[config.mk]
export PLATFORM = asap7
export DESIGN_NAME = seg_scan_to_num_flat
export DESIGN_NICKNAME = d
export VERILOG_FILES = /design/src/rtl/seg_scan_to_num_pkg.sv /design/src/rtl/seg_scan_to_num_if.sv /design/src/rtl/seg_scan_to_num_seg_to_num.sv /design/src/rtl/seg_scan_to_num.sv /design/src/flat_wrapper.sv
export SDC_FILE = /design/constraint.sdc
export NUM_CORES = 1
export LEC_CHECK = 0
export ABC_AREA = 1
export BUFFER_PORTS_ARGS = -buffer_cell BUFx2_ASAP7_75t_R
export CORE_UTILIZATION = 65
export CORNER = TC
export DETAILED_ROUTE_END_ITERATION = 6
export PLACE_DENSITY = 0.9
export SLEW_MARGIN = 40
export SYNTH_ARGS = -nofsm -noshare
export SYNTH_HDL_FRONTEND = slang
export SYNTH_SLANG_ARGS = --single-unit
[constraint.sdc]
# times in ps, capacitances in fF
create_clock -name clk -period 610 [get_ports clk]
set_clock_uncertainty 20 [all_clocks]
set_input_delay 91.5 -clock clk [delete_from_list [all_inputs] [get_ports clk]]
set_output_delay 91.5 -clock clk [all_outputs]
set_load 2 [all_outputs]
[src/rtl/seg_scan_to_num_pkg.sv]
// Shared constants for the seven-segment scan decoder: glyph patterns, special
// number codes and the capture FSM state encoding.
package seg_scan_pkg;

    // Patterns are written g..a, i.e. seg7[6:0], active-low.
    localparam logic [6:0] PAT_0     = 7'b1000000;
    localparam logic [6:0] PAT_1     = 7'b1111001;
    localparam logic [6:0] PAT_2     = 7'b0100100;
    localparam logic [6:0] PAT_3     = 7'b0110000;
    localparam logic [6:0] PAT_4     = 7'b0011001;
    localparam logic [6:0] PAT_5     = 7'b0010010;
    localparam logic [6:0] PAT_6     = 7'b0000010;
    localparam logic [6:0] PAT_7     = 7'b1111000;
    localparam logic [6:0] PAT_8     = 7'b0000000;
    localparam logic [6:0] PAT_9     = 7'b0010000;
    localparam logic [6:0] PAT_BLANK = 7'b1111111;
    // The driver's error code reuses the "0" glyph and is told apart by a lit dp.
    localparam logic [6:0] PAT_ERR   = PAT_0;

    localparam logic [3:0] NUM_BLANK = 4'hE;
    localparam logic [3:0] NUM_ERR   = 4'hF;

    typedef enum logic [1:0] {
        IDLE    = 2'd0,
        SETTLE  = 2'd1,
        CAPTURE = 2'd2,
        HOLD    = 2'd3
    } state_t;

endpackage

[src/rtl/seg_scan_to_num_if.sv]
// Display-bus snoop interface: the multiplexed segment bus going in and the
// decoded frame coming out.
interface seg_scan_to_num_if #(
    parameter int N_DIG = 4
);
    logic [N_DIG-1:0]   an;
    logic [6:0]         seg7;
    logic               dpt;
    logic [4*N_DIG-1:0] nums;
    logic [N_DIG-1:0]   dpts;
    logic [N_DIG-1:0]   dig_err;
    logic               frame_valid;
    logic               an_err;

    modport master (
        output an, seg7, dpt,
        input  nums, dpts, dig_err, frame_valid, an_err
    );

    modport slave (
        input  an, seg7, dpt,
        output nums, dpts, dig_err, frame_valid, an_err
    );
endinterface

[src/rtl/seg_scan_to_num_seg_to_num.sv]
// Combinational reverse lookup from an active-low seven-segment pattern (plus
// decimal point) to a 4-bit number and an error flag.
module seg_to_num
    import seg_scan_pkg::*;
(
    input  logic [6:0] i_seg7,
    input  logic       i_dpt,
    output logic [3:0] o_num,
    output logic       o_err
);

    always_comb begin
        o_num = NUM_ERR;
        o_err = 1'b1;
        case (i_seg7)
            PAT_0: begin
                // With the dp lit this glyph is the error code, so keep the defaults.
                if (i_dpt) begin
                    o_num = 4'd0;
                    o_err = 1'b0;
                end
            end
            PAT_1:     begin o_num = 4'd1;      o_err = 1'b0; end
            PAT_2:     begin o_num = 4'd2;      o_err = 1'b0; end
            PAT_3:     begin o_num = 4'd3;      o_err = 1'b0; end
            PAT_4:     begin o_num = 4'd4;      o_err = 1'b0; end
            PAT_5:     begin o_num = 4'd5;      o_err = 1'b0; end
            PAT_6:     begin o_num = 4'd6;      o_err = 1'b0; end
            PAT_7:     begin o_num = 4'd7;      o_err = 1'b0; end
            PAT_8:     begin o_num = 4'd8;      o_err = 1'b0; end
            PAT_9:     begin o_num = 4'd9;      o_err = 1'b0; end
            PAT_BLANK: begin o_num = NUM_BLANK; o_err = 1'b0; end
            default:   ;
        endcase
    end

endmodule

[src/rtl/seg_scan_to_num.sv]
// Snoops a multiplexed seven-segment display bus, captures each digit once its
// drive has been stable long enough, and publishes a full decoded frame.
module seg_scan_to_num
    import seg_scan_pkg::*;
#(
    parameter int N_DIG      = 4,
    parameter int STABLE_CYC = 4
) (
    input  logic             clk,
    input  logic             rst_n,
    seg_scan_to_num_if.slave io_bus
);

    localparam int                 BW       = N_DIG + 8;
    localparam logic [7:0]         CNT_LAST = 8'(STABLE_CYC - 1);
    localparam logic [7:0]         CNT_MAX  = 8'(STABLE_CYC);
    localparam logic [N_DIG-1:0]   LSB_ONE  = N_DIG'(1);

    logic [BW-1:0]      w_bus_in;
    logic [BW-1:0]      r_bus;
    logic [BW-1:0]      r_bus_d;
    logic [N_DIG-1:0]   w_an;
    logic [N_DIG-1:0]   w_an_low;
    logic [6:0]         w_seg7;
    logic               w_dpt;
    logic               w_same;
    logic               w_one_hot;
    logic               w_multi;
    logic [3:0]         w_num;
    logic               w_err;

    state_t             r_state;
    logic [7:0]         r_cnt;
    logic [N_DIG-1:0]   r_cand_mask;
    logic [3:0]         r_cand_num;
    logic               r_cand_dpt;
    logic               r_cand_err;
    logic [N_DIG-1:0]   r_captured;
    logic [4*N_DIG-1:0] r_sh_nums;
    logic [N_DIG-1:0]   r_sh_dpts;
    logic [N_DIG-1:0]   r_sh_err;
    logic [4*N_DIG-1:0] w_sh_nums_nx;
    logic [N_DIG-1:0]   w_sh_dpts_nx;
    logic [N_DIG-1:0]   w_sh_err_nx;
    logic [4*N_DIG-1:0] r_nums;
    logic [N_DIG-1:0]   r_dpts;
    logic [N_DIG-1:0]   r_dig_err;
    logic               r_fv;
    logic               r_an_err;

    assign w_bus_in = {io_bus.an, io_bus.seg7, io_bus.dpt};
    assign w_an     = r_bus[BW-1:8];
    assign w_seg7   = r_bus[7:1];
    assign w_dpt    = r_bus[0];
    assign w_same   = (r_bus == r_bus_d);

    assign w_an_low  = ~w_an;
    assign w_one_hot = (w_an_low != '0) && ((w_an_low & (w_an_low - LSB_ONE)) == '0);
    assign w_multi   = (w_an_low != '0) && !w_one_hot;

    seg_to_num u_seg_to_num (
        .i_seg7 (w_seg7),
        .i_dpt  (w_dpt),
        .o_num  (w_num),
        .o_err  (w_err)
    );

    // Shadow buffer as it will look once the pending candidate is written in.
    always_comb begin
        w_sh_nums_nx = r_sh_nums;
        w_sh_dpts_nx = r_sh_dpts;
        w_sh_err_nx  = r_sh_err;
        for (int i = 0; i < N_DIG; i++) begin
            if (r_cand_mask[i]) begin
                w_sh_nums_nx[4*i +: 4] = r_cand_num;
                w_sh_dpts_nx[i]        = r_cand_dpt;
                w_sh_err_nx[i]         = r_cand_err;
            end
        end
    end

    always_ff @(posedge clk or negedge rst_n) begin
        if (!rst_n) begin
            // Input copies reset to the idle bus level so reset never looks like a multi-hot an.
            r_bus       <= '1;
            r_bus_d     <= '1;
            r_state     <= IDLE;
            r_cnt       <= '0;
            r_cand_mask <= '0;
            r_cand_num  <= '0;
            r_cand_dpt  <= 1'b0;
            r_cand_err  <= 1'b0;
            r_captured  <= '0;
            r_sh_nums   <= '0;
            r_sh_dpts   <= '0;
            r_sh_err    <= '0;
            r_nums      <= '0;
            r_dpts      <= '0;
            r_dig_err   <= '0;
            r_fv        <= 1'b0;
            r_an_err    <= 1'b0;
        end else begin
            r_bus   <= w_bus_in;
            r_bus_d <= r_bus;
            r_fv    <= 1'b0;

            if (w_multi) begin
                r_an_err <= 1'b1;
            end

            case (r_state)
                IDLE: begin
                    if (w_one_hot) begin
                        r_state <= SETTLE;
                        r_cnt   <= 8'd1;
                    end
                end

                SETTLE: begin
                    if (!w_same) begin
                        if (w_one_hot) begin
                            r_cnt <= 8'd1;
                        end else begin
                            r_state <= IDLE;
                        end
                    end else if (r_cnt >= CNT_LAST) begin
                        r_cnt       <= CNT_MAX;
                        r_state     <= CAPTURE;
                        r_cand_mask <= w_an_low;
                        r_cand_num  <= w_num;
                        r_cand_dpt  <= w_dpt;
                        r_cand_err  <= w_err;
                    end else begin
                        r_cnt <= r_cnt + 8'd1;
                    end
                end

                CAPTURE: begin
                    r_sh_nums <= w_sh_nums_nx;
                    r_sh_dpts <= w_sh_dpts_nx;
                    r_sh_err  <= w_sh_err_nx;
                    if ((r_captured | r_cand_mask) == '1) begin
                        r_nums     <= w_sh_nums_nx;
                        r_dpts     <= w_sh_dpts_nx;
                        r_dig_err  <= w_sh_err_nx;
                        r_fv       <= 1'b1;
                        r_captured <= '0;
                    end else begin
                        r_captured <= r_captured | r_cand_mask;
                    end
                    // A bus change already visible here must not be lost to HOLD.
                    if (!w_same) begin
                        if (w_one_hot) begin
                            r_state <= SETTLE;
                            r_cnt   <= 8'd1;
                        end else begin
                            r_state <= IDLE;
                        end
                    end else begin
                        r_state <= HOLD;
                    end
                end

                HOLD: begin
                    if (!w_same) begin
                        if (w_one_hot) begin
                            r_state <= SETTLE;
                            r_cnt   <= 8'd1;
                        end else begin
                            r_state <= IDLE;
                        end
                    end
                end

                default: r_state <= IDLE;
            endcase
        end
    end

    assign io_bus.nums        = r_nums;
    assign io_bus.dpts        = r_dpts;
    assign io_bus.dig_err     = r_dig_err;
    assign io_bus.frame_valid = r_fv;
    assign io_bus.an_err      = r_an_err;

endmodule

[src/flat_wrapper.sv]
// flat-port wrapper written by rule: the top's interface ports become plain ports
module seg_scan_to_num_flat import seg_scan_pkg::*;
#(
    parameter int N_DIG      = 4,
    parameter int STABLE_CYC = 4
)
  (clk, rst_n, io_bus_an, io_bus_seg7, io_bus_dpt, io_bus_nums, io_bus_dpts, io_bus_dig_err, io_bus_frame_valid, io_bus_an_err);
  seg_scan_to_num_if #(.N_DIG(N_DIG)) io_bus_i ();
  input  logic clk;
  input  logic rst_n;
  input wire logic [$bits(io_bus_i.an)-1:0] io_bus_an;
  input wire logic [$bits(io_bus_i.seg7)-1:0] io_bus_seg7;
  input wire logic [$bits(io_bus_i.dpt)-1:0] io_bus_dpt;
  output wire logic [$bits(io_bus_i.nums)-1:0] io_bus_nums;
  output wire logic [$bits(io_bus_i.dpts)-1:0] io_bus_dpts;
  output wire logic [$bits(io_bus_i.dig_err)-1:0] io_bus_dig_err;
  output wire logic [$bits(io_bus_i.frame_valid)-1:0] io_bus_frame_valid;
  output wire logic [$bits(io_bus_i.an_err)-1:0] io_bus_an_err;
  assign io_bus_i.an = io_bus_an;
  assign io_bus_i.seg7 = io_bus_seg7;
  assign io_bus_i.dpt = io_bus_dpt;
  assign io_bus_nums = io_bus_i.nums;
  assign io_bus_dpts = io_bus_i.dpts;
  assign io_bus_dig_err = io_bus_i.dig_err;
  assign io_bus_frame_valid = io_bus_i.frame_valid;
  assign io_bus_an_err = io_bus_i.an_err;
  seg_scan_to_num #(.N_DIG(N_DIG), .STABLE_CYC(STABLE_CYC)) u_core (.clk(clk), .rst_n(rst_n), .io_bus(io_bus_i));
endmodule
# Word level (Yosys, flattened, before mapping)
# Cells that the tools add are included.
# op_classes
n_addsub	2
order_cmp	1
n_eq_ne	20
n_mux	32
bitwise_logic	3
n_reduce_logical	12
# ops
operator	n
$pmux W4 S11	1
$mux W8	4
$eq A7 B7 Y1 const B	4
$mux W4	6
$pmux W8 S3	1
$eq A7 B5 Y1 const B	3
$eq A7 B6 Y1 const B	2
$eq A12 B12 Y1	1
$mux W1	12
$mux W2	6
$reduce_or A10 Y1	1
$add A8 B1 Y8 const B	1
$ge A8 B2 Y1 const B	1
$pmux W2 S4	1
$eq A7 B2 Y1 const B	1
$logic_not A7 Y1	1
$and A4 B4 Y4	1
$eq A2 B2 Y1 const B	2
$eq A4 B4 Y1 const B	1
$logic_not A4 Y1	1
$ne A2 B2 Y1 const B	2
$not A4 Y4	1
$or A4 B4 Y4	1
$reduce_and A4 Y1	1
other kinds (13)	14
# totals
regBits	98
wordCells	87

# Longest topological paths before layout
# Gate-level depths: netlist of the first run.
# logic_depth
ltp_word	8
depth_mapped	11
ltp_nobuf	10

# Modules after synthesis
# From an unflattened synthesis of the first run, not the netlist that was laid out.
# unflattened
cells_unflattened	514
area_unflattened_um2	76.020
# modules_own_cells
module	instances	cells_each	area_each_um2	seq_area_each_um2
seg_scan_to_num	1	434	67.301	37.150
seg_to_num	1	80	8.719	0.000

# Worst setup path after synthesis of the first run
# OpenSTA, ideal clock, no wires.
# synth_path
path_kind	register to register
from	reg u_core.r_bus[3]
to	reg u_core.r_cand_num[0]
setup_ps	26.3
t_arrival_ps	279.2
slack_ps	284.6
path_stages_with_launch	10
n_path_buf	0
period_less_slack_ps	325.4
cell_sequence	DFFASRHQNx1 > XOR2x2 > NOR2x1 > NAND3x2 > NOR2x2 > NAND2x2 > NOR2x2 > INVx2 > NAND2x1 > OAI21x1
# synth_between
elab_chain_len	2
elab_cells_between_ends	14
cone_classes	eq/ne: 11; mux: 1; reduce/logical: 2
# synth_rtl
element	line_no	rtl
start, declared	seg_scan_to_num.sv:20	logic [BW-1:0] r_bus;
start signal, assigned	seg_scan_to_num.sv:103	r_bus <= w_bus_in;
$eq A7 B7 Y1 (tied with other cells)	seg_scan_to_num_seg_to_num.sv:15	case (i_seg7)
$pmux W4 S11 or $reduce_and A3 Y1 (tied branches)	--	
end signal, assigned	seg_scan_to_num.sv:130	r_cand_num <= w_num;
end, declared	seg_scan_to_num.sv:35	logic [3:0] r_cand_num;
# Several ways; a longest one is shown, not always the timed one.
# A chain may end at the register's enable or synchronous reset.

# Worst setup path in the final report of the first run
# layout_path
from	reg u_core.r_state[0]
to	reg u_core.r_nums[4] (netlist: u_core.io_bus.nums[4])
# layout_between
elab_chain_len	2
# layout_rtl
element	line_no	rtl
start, declared	seg_scan_to_num.sv:32	state_t r_state;
start signal, assigned	seg_scan_to_num.sv:87	r_state <= IDLE;
start signal, assigned	seg_scan_to_num.sv:114	r_state <= SETTLE;
start signal, assigned	seg_scan_to_num.sv:124	r_state <= IDLE;
$eq A2 B2 Y1	seg_scan_to_num.sv:111	case (r_state)
$reduce_and A2 Y1 (no line)	--	
end signal, assigned	seg_scan_to_num.sv:143	r_nums <= w_sh_nums_nx;
end, declared	seg_scan_to_num.sv:45	logic [4*N_DIG-1:0] r_nums;
# No other way between the ends.

==> summary.md, run 1 <==
| Metric | Value |
|---|---|
| Routed vias | 4512 |
| Yosys warnings | 1 |
| Int Power | 169 uW |
| Worst Path Arrival | 468 ps |
| Final core occ | 77.7% |
| Fin nets | 647 |
| Critical-path cell list | INVx1 > NOR2x1 > BUFx3 > OA21x2 > AND2x2 > INVx1 > BUFx3 > AOI21x1 |
| Layout cell share with drive strength beyond 1 | 24.0% |
| DRC viols | 0 |
| Max Freq | 2280 MHz |
| Setup-failing EPs final | 0 |
| Final WS setup | 171 ps |
| Drt first pass iters | 3 |
| Setup_tns | 0 ps |
| Hpwl dp | 901 um |
| ANT cells | 0 |
| CTS Sinks | 98 |
| H-tree depth | 3 |
| Total Wirelength | 1160 um |
| Clock Tree Buf Depth | 2 |
| Largest net degree at the start of global routing | 66 |
| Sw Ratio | 35.9% |
| Clk root buf | BUFx2 |
| Hold/Removal Path Class | input pin to flop |
| Placed inst area | 79.9 um2 |
| Crit Path Class | flop to flop |
| Cells after synthesis | 481 |
| Crit. End Element | flop |
| Post-CTS Setup Inserts | 0 |
| Most frequent cells in the layout | 98 x DFFASRHQNx1, 98 x TIEHIx1, 88 x INVx1 |
| Post-DR vias/cell | 6.33 |
| M2 Use GR | 21.8% |
| RSZ-0062 raised after global routing | false |
| Clock Latency Late Sink | 71 ps |
| Synthesized area | 71.5 um2 |
| Row count | 38 |
| Syn_area_per_cell | 0.149 um2 |
| Synthesis-stage register bit count | 98 |
| CP max FO | 31 |
| P_sw | 94.8 uW |
| GRT Total Usage | 10.0% |
| GRT busiest layer | M2 |
| DR iter-0 viols | 91 |
| Vias in the first global route | 4331 |
| Worst path slowest cell | DFFASRHQNx1 |
| Cell area after layout | 83.1 um2 |
| Grt M4 use | 2.70% |
| Layout area overhead | 16.2% |
| Die area | 156 um2 |
| Leak | 0.0611 uW |
| M3 usage in global routing | 21.6% |
| Top cell type's share of synthesized area | 52.0% |
| Initial Util | 66.8% |
| Clock network fraction of total power | 37.1% |
| Final hold violation count | 0 |
| Status | completed |
| Worst-path clk slew | 44 ps |
| Max Cap Violations | 0 |
| Final GP Congestion | 0.559 |
| Critical Path RT | 639 ps |
| Period utilization | 71.9% |
| Port bufs | 39 |
| Register area share after synthesis | 52.0% |
| Slew HR | 64.4% |
| Pwr/cell area | 3180 nW/um2 |
| Total power draw | 264 uW |
| Max stage delay on crit path | 87 ps |
| TritonCTS clock tree | built |
| Yosys top cell by area | DFFASRHQNx1 |
| Yosys cell types | 32 |
| Peak VDD IR | 1810 uV |
| Worst-Margin Slew | 114 ps |
| # IOs | 40 |
| Top post-synthesis cells by area | DFFASRHQNx1 52%, NAND2x1 6.0%, INVx1 5.4% |
| Final Critical Period | 439 ps |
| Post-DR wirelength/cell | 1.63 um |
| CTS buffer count | 9 |
| GRT overflow | 0 |
| Pre-CTS WS | 179 ps |
| Sequential power share | 46.6% |
| First-pass GRT wire length | 2000 um |
| CP Launch Type | flop |
| Logic pwr share | 16.3% |
| DIE HEIGHT | 12.5 um |
| Die width | 12.5 um |
| Number of max-slew violations in the final report | 0 |
| Remaining antenna violation count after routing | 0 |
| Core area | 107 um2 |
-- registers in the layout (all words and copies together), names as in the netlist --
name,count
u_core.io_bus.dpts,4
u_core.r_bus,12
u_core.r_state,2
u_core.r_captured,4
u_core.io_bus.frame_valid,1
u_core.r_cnt,8
u_core.r_bus_d,12
u_core.r_sh_dpts,4
u_core.r_sh_err,4
u_core.r_cand_err,1
u_core.r_cand_mask,4
u_core.r_sh_nums,16
u_core.r_cand_dpt,1
u_core.io_bus.an_err,1
u_core.io_bus.nums,16
u_core.r_cand_num,4
u_core.io_bus.dig_err,4
-- Yosys cell counts (all sizes together) --
master / n
NOR3: 1
AND5: 1
AOI21: 33
XOR2: 8
AND2: 7
OR3: 5
AND3: 10
NAND3: 7
OR2: 4
DFFASRHQN: 98
AO21: 33
XNOR2: 9
INV: 90
OA211: 20
OR4: 2
BUF: 14
AND4: 2
AOI22: 1
TIEHI: 1
AO22: 1
NAND2: 51
OAI21: 14
OA21: 30
NOR2: 39
-- final timing paths --
check	slack [ps]	endpoint	cells after the start	startpoint
max in group asynchronous	451	u_core.r_bus_d[0]$_DFF_PN1_	4	rst_n
min	11	u_core.r_bus[3]$_DFF_PN1_	2	io_bus_seg7[2]
min in group asynchronous	22	u_core.io_bus.nums[8]$_DFFE_PN0P_	3	rst_n
min reg2reg	35	u_core.io_bus.nums[1]$_DFFE_PN0P_	1	u_core.io_bus.nums[1]$_DFFE_PN0P_
max reg2reg	171	u_core.io_bus.nums[4]$_DFFE_PN0P_	8	u_core.r_state[0]$_DFFE_PN0P_
max	171	u_core.io_bus.nums[4]$_DFFE_PN0P_	8	u_core.r_state[0]$_DFFE_PN0P_
-- cell type report --
class	count	area [um2]
Clock buffer	12	1.24
Inverter	90	3.97
Timing Repair Buffer	58	4.80
Clock inverter	3	0.248
Fill cell	489	23.9
Tie cell	98	4.29
Sequential cell	98	37.1
Tap cell	76	2.22
Multi-Input combinational cell	278	29.2
-- worst max-delay path, delay by kind of cell (launching register included) --
kind            cells  cell delay [ps]
compound gates      2               59
buf+inv             4              172
flops               1               87
simple gates        2               68
-- through the flow --
stage	instances	hold WS (ps)
after floorplan	578	33.9
after global placement	682	36.2
after detailed placement	682	37.1
after CTS	709	9.27
after global routing	713	2.26
final	713	11.0
-- timing repair --
action / 4_1_cts / 5_1_grt
hold buffers: 12 / 2
endpoints found under the hold margin: 12 / 2
resized for setup: 0 / 0
-- metal layers --
layer	vias to the layer above	routed length (um)
M2	2437	372
M4	23	137
M6	0	0
M3	326	618
M7	-	0
M1	1726	-
M5	0	30
-- cell families (layout without fill, tap and decap cells) --
logic type,after synthesis,count (layout),share of synthesized area [%]
other cells,1,98,0.0612
buf+inv,104,163,7.16
compound gates,132,132,19.6
flops,98,98,52.0
xor+xnor,17,17,3.92
simple gates,129,129,17.2
-- power by group through the flow --
stage	clock (uW)	sequential, uW	combinational, uW
2_1_floorplan	0	127	32.7
3_3_place_gp	0	127	39.3
3_5_place_dp	0	128	39.8
4_1_cts	98.3	123	41.2
5_1_grt	105	123	45.6
6_report	98.0	123	43.1
Note: power is estimated with default switching activity, not from simulation.
==> run 2: changes to the inputs <==
--- a/config.mk
+++ b/config.mk
@@ -7,10 +7,10 @@
 export LEC_CHECK = 0
 export ABC_AREA = 1
 export BUFFER_PORTS_ARGS = -buffer_cell BUFx2_ASAP7_75t_R
-export CORE_UTILIZATION = 65
+export CORE_UTILIZATION = 55
 export CORNER = TC
 export DETAILED_ROUTE_END_ITERATION = 6
-export PLACE_DENSITY = 0.9
+export PLACE_DENSITY = 0.82
 export SLEW_MARGIN = 40
 export SYNTH_ARGS = -nofsm -noshare
 export SYNTH_HDL_FRONTEND = slang
==> constraint.sdc (replaced) <==
# times in ps, capacitances in fF
create_clock -name clk -period 390 [get_ports clk]
set_clock_uncertainty 20 [all_clocks]
set_input_delay 58.5 -clock clk [delete_from_list [all_inputs] [get_ports clk]]
set_output_delay 58.5 -clock clk [all_outputs]
set_load 2 [all_outputs]
==> summary.md, run 2 (synthesis results as in run 1) <==
| Metric | Value |
|---|---|
| Crit. End Element | flop |
| Setup-failing EPs final | 0 |
| Final core occ | 67.8% |
| Row count | 41 |
| Crit-path leading delay family | buffers and inverters |
| Layout area overhead | 19.1% |
| Most frequent cells in the layout | 98 x DFFASRHQNx1, 98 x TIEHIx1, 88 x INVx1 |
| Port bufs | 39 |
| Total Wirelength | 1230 um |
| Hpwl dp | 919 um |
| Largest net degree at the start of global routing | 42 |
| CP max FO | 26 |
| GRT overflow | 0 |
| Vias in the first global route | 4326 |
| Die area | 180 um2 |
| Logic pwr share | 16.0% |
| Die width | 13.4 um |
| Initial Util | 56.9% |
| Final WS setup | 30.0 ps |
| Fin nets | 673 |
| Worst Hold Launch | io_bus_seg7[0] |
| Layout cell share with drive strength beyond 1 | 27.1% |
| Sequential power share | 44.4% |
| # IOs | 40 |
| Sw Ratio | 35.7% |
| Post-DR wirelength/cell | 1.64 um |
| Core area | 126 um2 |
| DRC viols | 0 |
| Peak VDD IR | 2340 uV |
| Critical-path cell list | INVx1 > NOR2x1 > OA21x2 > AND2x2 > INVx1 > BUFx3 > AO21x1 |
| Critical Path RT | 419 ps |
| DIE HEIGHT | 13.4 um |
| M4 wire length | 119 um |
| Multi-input gate area | 29.2 um2 |
| Crit path from | u_core.r_state[0]$_DFFE_PN0P_ |
| Placed instance count | 696 |
| Hold/Removal Path Class | input pin to flop |
| Max Cap Violations | 0 |
| Status | completed |
| GRT Total Usage | 8.81% |
| Pwr/cell area | 5110 nW/um2 |
| Crit Path Class | flop to flop |
| DR iter-0 viols | 154 |
| Max stage delay on crit path | 84 ps |
| Max Freq | 2780 MHz |
| Post-CTS Setup Inserts | 0 |
| CTS buffer count | 9 |
| H-tree depth | 3 |
| Period utilization | 92.3% |
| CP Launch Type | flop |
| Clk root buf | BUFx4 |
| Routed wl M3 | 668 um |
| Slew HR | 61.8% |
| Worst Path Arrival | 389 ps |
| M2 wire length | 418 um |
| Clock Tree Buf Depth | 2 |
| CTS Sinks | 98 |
| Routed vias | 4655 |
| FF/Latch Area | 37.1 um2 |
| Worst path most repeated cell | INVx1 |
| Final Critical Period | 360 ps |
| Clock Latency Late Sink | 67 ps |
| RSZ-0062 raised after global routing | false |
| Clock network fraction of total power | 39.6% |
| Buf/Inv on CP | 3 |
| First-pass GRT wire length | 2050 um |
| Remaining antenna violation count after routing | 0 |
| Drt first pass iters | 4 |
| TritonCTS clock tree | built |
| Worst r2r src | u_core.r_state[0]$_DFFE_PN0P_ |
| Worst-Margin Slew | 122 ps |
| Post-DR vias/cell | 6.24 |
| Worst path slowest cell | DFFASRHQNx1 |
| P_sw | 156 uW |
| Int Power | 279 uW |
| Final hold violation count | 0 |
| Leak | 0.0636 uW |
| # fillers | 631 |
| Setup_tns | 0 ps |
| Number of max-slew violations in the final report | 0 |
| Cell Count, Final, Fillers Out | 746 |
| Pre-CTS WS | 34.3 ps |
| Final GP Congestion | 0.549 |
| ANT cells | 0 |
| Min Hold Slack | 3.69 ps |
| Worst-path clk slew | 29 ps |
## run 2: cell types whose count changed in the layout (fill, tap and decap cells not counted), moves of 2 or more
cell     delta
BUFx16f     -2
BUFx3       +7
BUFx2      +11
BUFx4       +8
BUFx6f      +2
INVx3       +2
## run 2: layout make-up
| type | count | area share [%] |
|---|---|---|
| inverter | 90 | 4.66 |
| clock inverter | 5 | 0.497 |
| sequential | 98 | 43.6 |
| clock buffer | 11 | 1.56 |
| tie | 98 | 5.04 |
| multi-input combinational | 278 | 34.3 |
| timing repair buffer | 84 | 7.54 |
| tap | 82 | 2.81 |
## run 2: path summary, 6_finish.rpt
check | endpoint | slack (ps) | cells past startpoint
worst max-delay path | u_core.io_bus.dig_err[1]$_DFFE_PN0P_ | 30 | 7
worst min-delay path | u_core.r_bus[1]$_DFF_PN1_ | 4 | 3
worst max register to register | u_core.io_bus.dig_err[1]$_DFFE_PN0P_ | 30 | 7
worst min register to register | u_core.io_bus.nums[6]$_DFFE_PN0P_ | 36 | 1
max in group asynchronous | u_core.r_bus_d[0]$_DFF_PN1_ | 269 | 4
min in group asynchronous | u_core.r_sh_nums[7]$_DFFE_PN0P_ | 17 | 4
## run 2: what timing repair did
item | 4_1_cts | 5_1_grt
resized for setup | 0 | 0
hold buffers | 26 | 8
endpoints found under the hold margin | 41 | 10
setup endpoints to repair | 0 | 0
## run 2: through the flow
| stage | total power (uW) | cell area [um2] |
|---|---|---|
| after floorplan | 250 | 75.7 |
| after detailed placement | 263 | 80.9 |
| after global routing | 449 | 85.1 |
| final | 435 | 85.1 |
| after CTS | 434 | 84.5 |
| after global placement | 261 | 80.9 |
## run 2: worst reg2reg max path: cells and delay by family (launching register included)
family                 cells  stage delay, ps
flip-flops                 1              84
buffers and inverters      3             111
AND/OR/NAND/NOR            2              69
AO/OA/AOI/OAI              2              59
## run 2: power groups by stage
stage	sequential, uW	combinational, uW	clock (uW)
2_1_floorplan	198	51.2	0
3_3_place_gp	199	62.1	0
3_5_place_dp	200	63.1	0
4_1_cts	193	67.7	173
5_1_grt	194	73.7	181
6_report	193	69.5	172
## run 2: layer usage
metal | up-vias | part of all wire, % | global-route usage, %
M1 | 1778 | - | -
M2 | 2576 | 34 | 19.3
M3 | 281 | 54 | 19.2
M4 | 20 | 9.7 | 2.36
M5 | 0 | 1.6 | 2.17
M6 | 0 | 0 | 0
M7 | - | 0 | 0
==> run 3: changes to the inputs <==
--- a/config.mk
+++ b/config.mk
@@ -7,10 +7,12 @@
 export LEC_CHECK = 0
 export ABC_AREA = 1
 export BUFFER_PORTS_ARGS = -buffer_cell BUFx2_ASAP7_75t_R
-export CORE_UTILIZATION = 55
+export CELL_PAD_IN_SITES_DETAIL_PLACEMENT = 1
+export CELL_PAD_IN_SITES_GLOBAL_PLACEMENT = 1
+export CORE_UTILIZATION = 45
 export CORNER = TC
 export DETAILED_ROUTE_END_ITERATION = 6
-export PLACE_DENSITY = 0.82
+export PLACE_DENSITY = 0.81
 export SLEW_MARGIN = 40
 export SYNTH_ARGS = -nofsm -noshare
 export SYNTH_HDL_FRONTEND = slang
==> summary.md, run 3 (synthesis results as in run 1) <==
| Metric | Value |
|---|---|
| Peak VDD IR | 1820 uV |
| Drt first pass iters | 3 |
| Clock Tree Buf Depth | 2 |
| DR iter-0 viols | 97 |
| Reg2reg setup slack | 46 ps |
| # fillers | 1117 |
| Die area | 213 um2 |
| Worst Path Arrival | 384 ps |
| Status | completed |
| Final GP Congestion | 0.528 |
| Leak | 0.0642 uW |
| Vias in the first global route | 4567 |
| Post-DR vias/cell | 6.07 |
| Total Wirelength | 1370 um |
| Worst-path clk slew | 30 ps |
| Setup-failing EPs final | 0 |
| Setup_tns | 0 ps |
| Crit. End Element | flop |
| Total power draw | 437 uW |
| CTS Sinks | 98 |
| DIE HEIGHT | 14.6 um |
| Clock Latency Late Sink | 67 ps |
| Port bufs | 39 |
| Post-CTS sizing | 0 |
| Hold/Removal Path Class | input pin to async pin |
| ANT cells | 0 |
| Initial Util | 45.9% |
| Pwr/cell area | 5080 nW/um2 |
| Core area | 156 um2 |
| Final WS setup | 46.4 ps |
| Pre-CTS WS | 45.7 ps |
| Slew HR | 43.0% |
| CTS buffer count | 9 |
| GRT overflow | 0 |
| GRT Total Usage | 8.20% |
| Period utilization | 88.1% |
| Max Cap Violations | 0 |
| Crit Path Class | flop to flop |
| Most frequent cells in the layout | 98 x DFFASRHQNx1, 98 x TIEHIx1, 88 x INVx1 |
| Clk root buf | BUFx4 |
| Final hold violation count | 0 |
| Row count | 46 |
| DRC viols | 0 |
| Worst r2r src | u_core.r_bus[2]$_DFF_PN1_ |
| Largest net degree at the start of global routing | 41 |
| FF-to-FF End | u_core.r_cand_num[1]$_DFFE_PN0P_ |
| Min Hold Slack | 8.52 ps |
| Die width | 14.6 um |
| Layout cell share with drive strength beyond 1 | 27.9% |
| Hpwl dp | 1020 um |
| Remaining antenna violation count after routing | 0 |
| TritonCTS clock tree | built |
| H-tree depth | 3 |
| Max Freq | 2910 MHz |
| Fin nets | 680 |
| CP max FO | 11 |
| Number of max-slew violations in the final report | 0 |
| Layout area overhead | 20.4% |
| Placed instance count | 709 |
| Routed wl M3 | 756 um |
| Final Critical Period | 344 ps |
| Critical Path RT | 430 ps |
| First-pass GRT wire length | 2250 um |
| Worst-Margin Slew | 182 ps |
| M2 wire length | 503 um |
| RSZ-0062 raised after global routing | false |
| R2R depth | 9 |
| Cell Count, Final, Fillers Out | 763 |
| M4 wire length | 82 um |
| # IOs | 40 |
| Post-CTS Setup Inserts | 0 |
| CP Launch Type | flop |
| Routed vias | 4630 |
| Post-DR wirelength/cell | 1.79 um |
==> run 3: changes by cell type in the layout (fill, tap and decap cells not counted), sizes merged <==
cell,previous run,this run
CKINVDC,0,1
INV,95,94
BUF,95,102
==> run 3: layout make-up <==
class	instances	area, um2	share of cell area [%]
multi-input combinational	278	29.2	33.9
sequential	98	37.1	43.2
tap	92	2.68	3.12
clock buffer	11	1.30	1.51
clock inverter	5	0.627	0.728
timing repair buffer	91	6.91	8.03
tie	98	4.29	4.98
inverter	90	3.97	4.61
==> run 3: report_power, final <==
part / switching, uW / internal, uW / leakage, uW
clock network: 103 / 67.4 / 0.00209
logic: 48.2 / 27.0 / 0.0473
registers: 5.76 / 185 / 0.0148
total: 157 / 280 / 0.0642
==> run 3: how the worst max path moves through the flow <==
stage	start	to	slack, ps	cells after the start
detailed placement	u_core.r_bus[4]$_DFF_PN1_	u_core.r_cand_err$_DFFE_PN0P_	46	10
finish	u_core.r_bus[2]$_DFF_PN1_	u_core.r_cand_num[1]$_DFFE_PN0P_	46	9
global route	u_core.r_bus[7]$_DFF_PN1_	u_core.r_cand_num[2]$_DFFE_PN0P_	33	9
global placement	u_core.r_bus[7]$_DFF_PN1_	u_core.r_cand_num[3]$_DFFE_PN0P_	55	9
floorplan	u_core.r_bus[3]$_DFF_PN1_	u_core.r_cand_num[0]$_DFFE_PN0P_	65	9
CTS	u_core.r_bus[4]$_DFF_PN1_	u_core.r_cand_err$_DFFE_PN0P_	45	10
==> run 3: critical path: stages (launching register included) <==
cell	delay, ps
DFFASRHQNx1	88
XOR2x2	46
NOR2x1	16
NAND3x2	24
NOR2x2	23
NAND2x2	23
NOR2x2	27
BUFx3	38
NOR2x1	17
AOI21x1	11
==> run 3: routing by layer <==
metal  up-vias  GRT usage, %  part of all wire [%]
M7           -             0                     0
M6           0             0                     0
M5           0          2.14                   1.8
M4          21          2.00                   6.0
M3         159          18.1                    55
M2        2656          17.4                    37
M1        1794             -                     -
==> run 3: what timing repair did <==
action	CTS	global route
hold endpoints to repair	25	10
setup endpoints to repair	0	0
hold buffers	32	6
==> run 3: stage by stage <==
step                instance area (um2)  util, %
CTS                                85.6     55.0
detailed placement                 81.4     52.3
floorplan                          75.7        -
global placement                   81.4     52.3
finish                             86.1     55.3
global route                       86.1     55.3
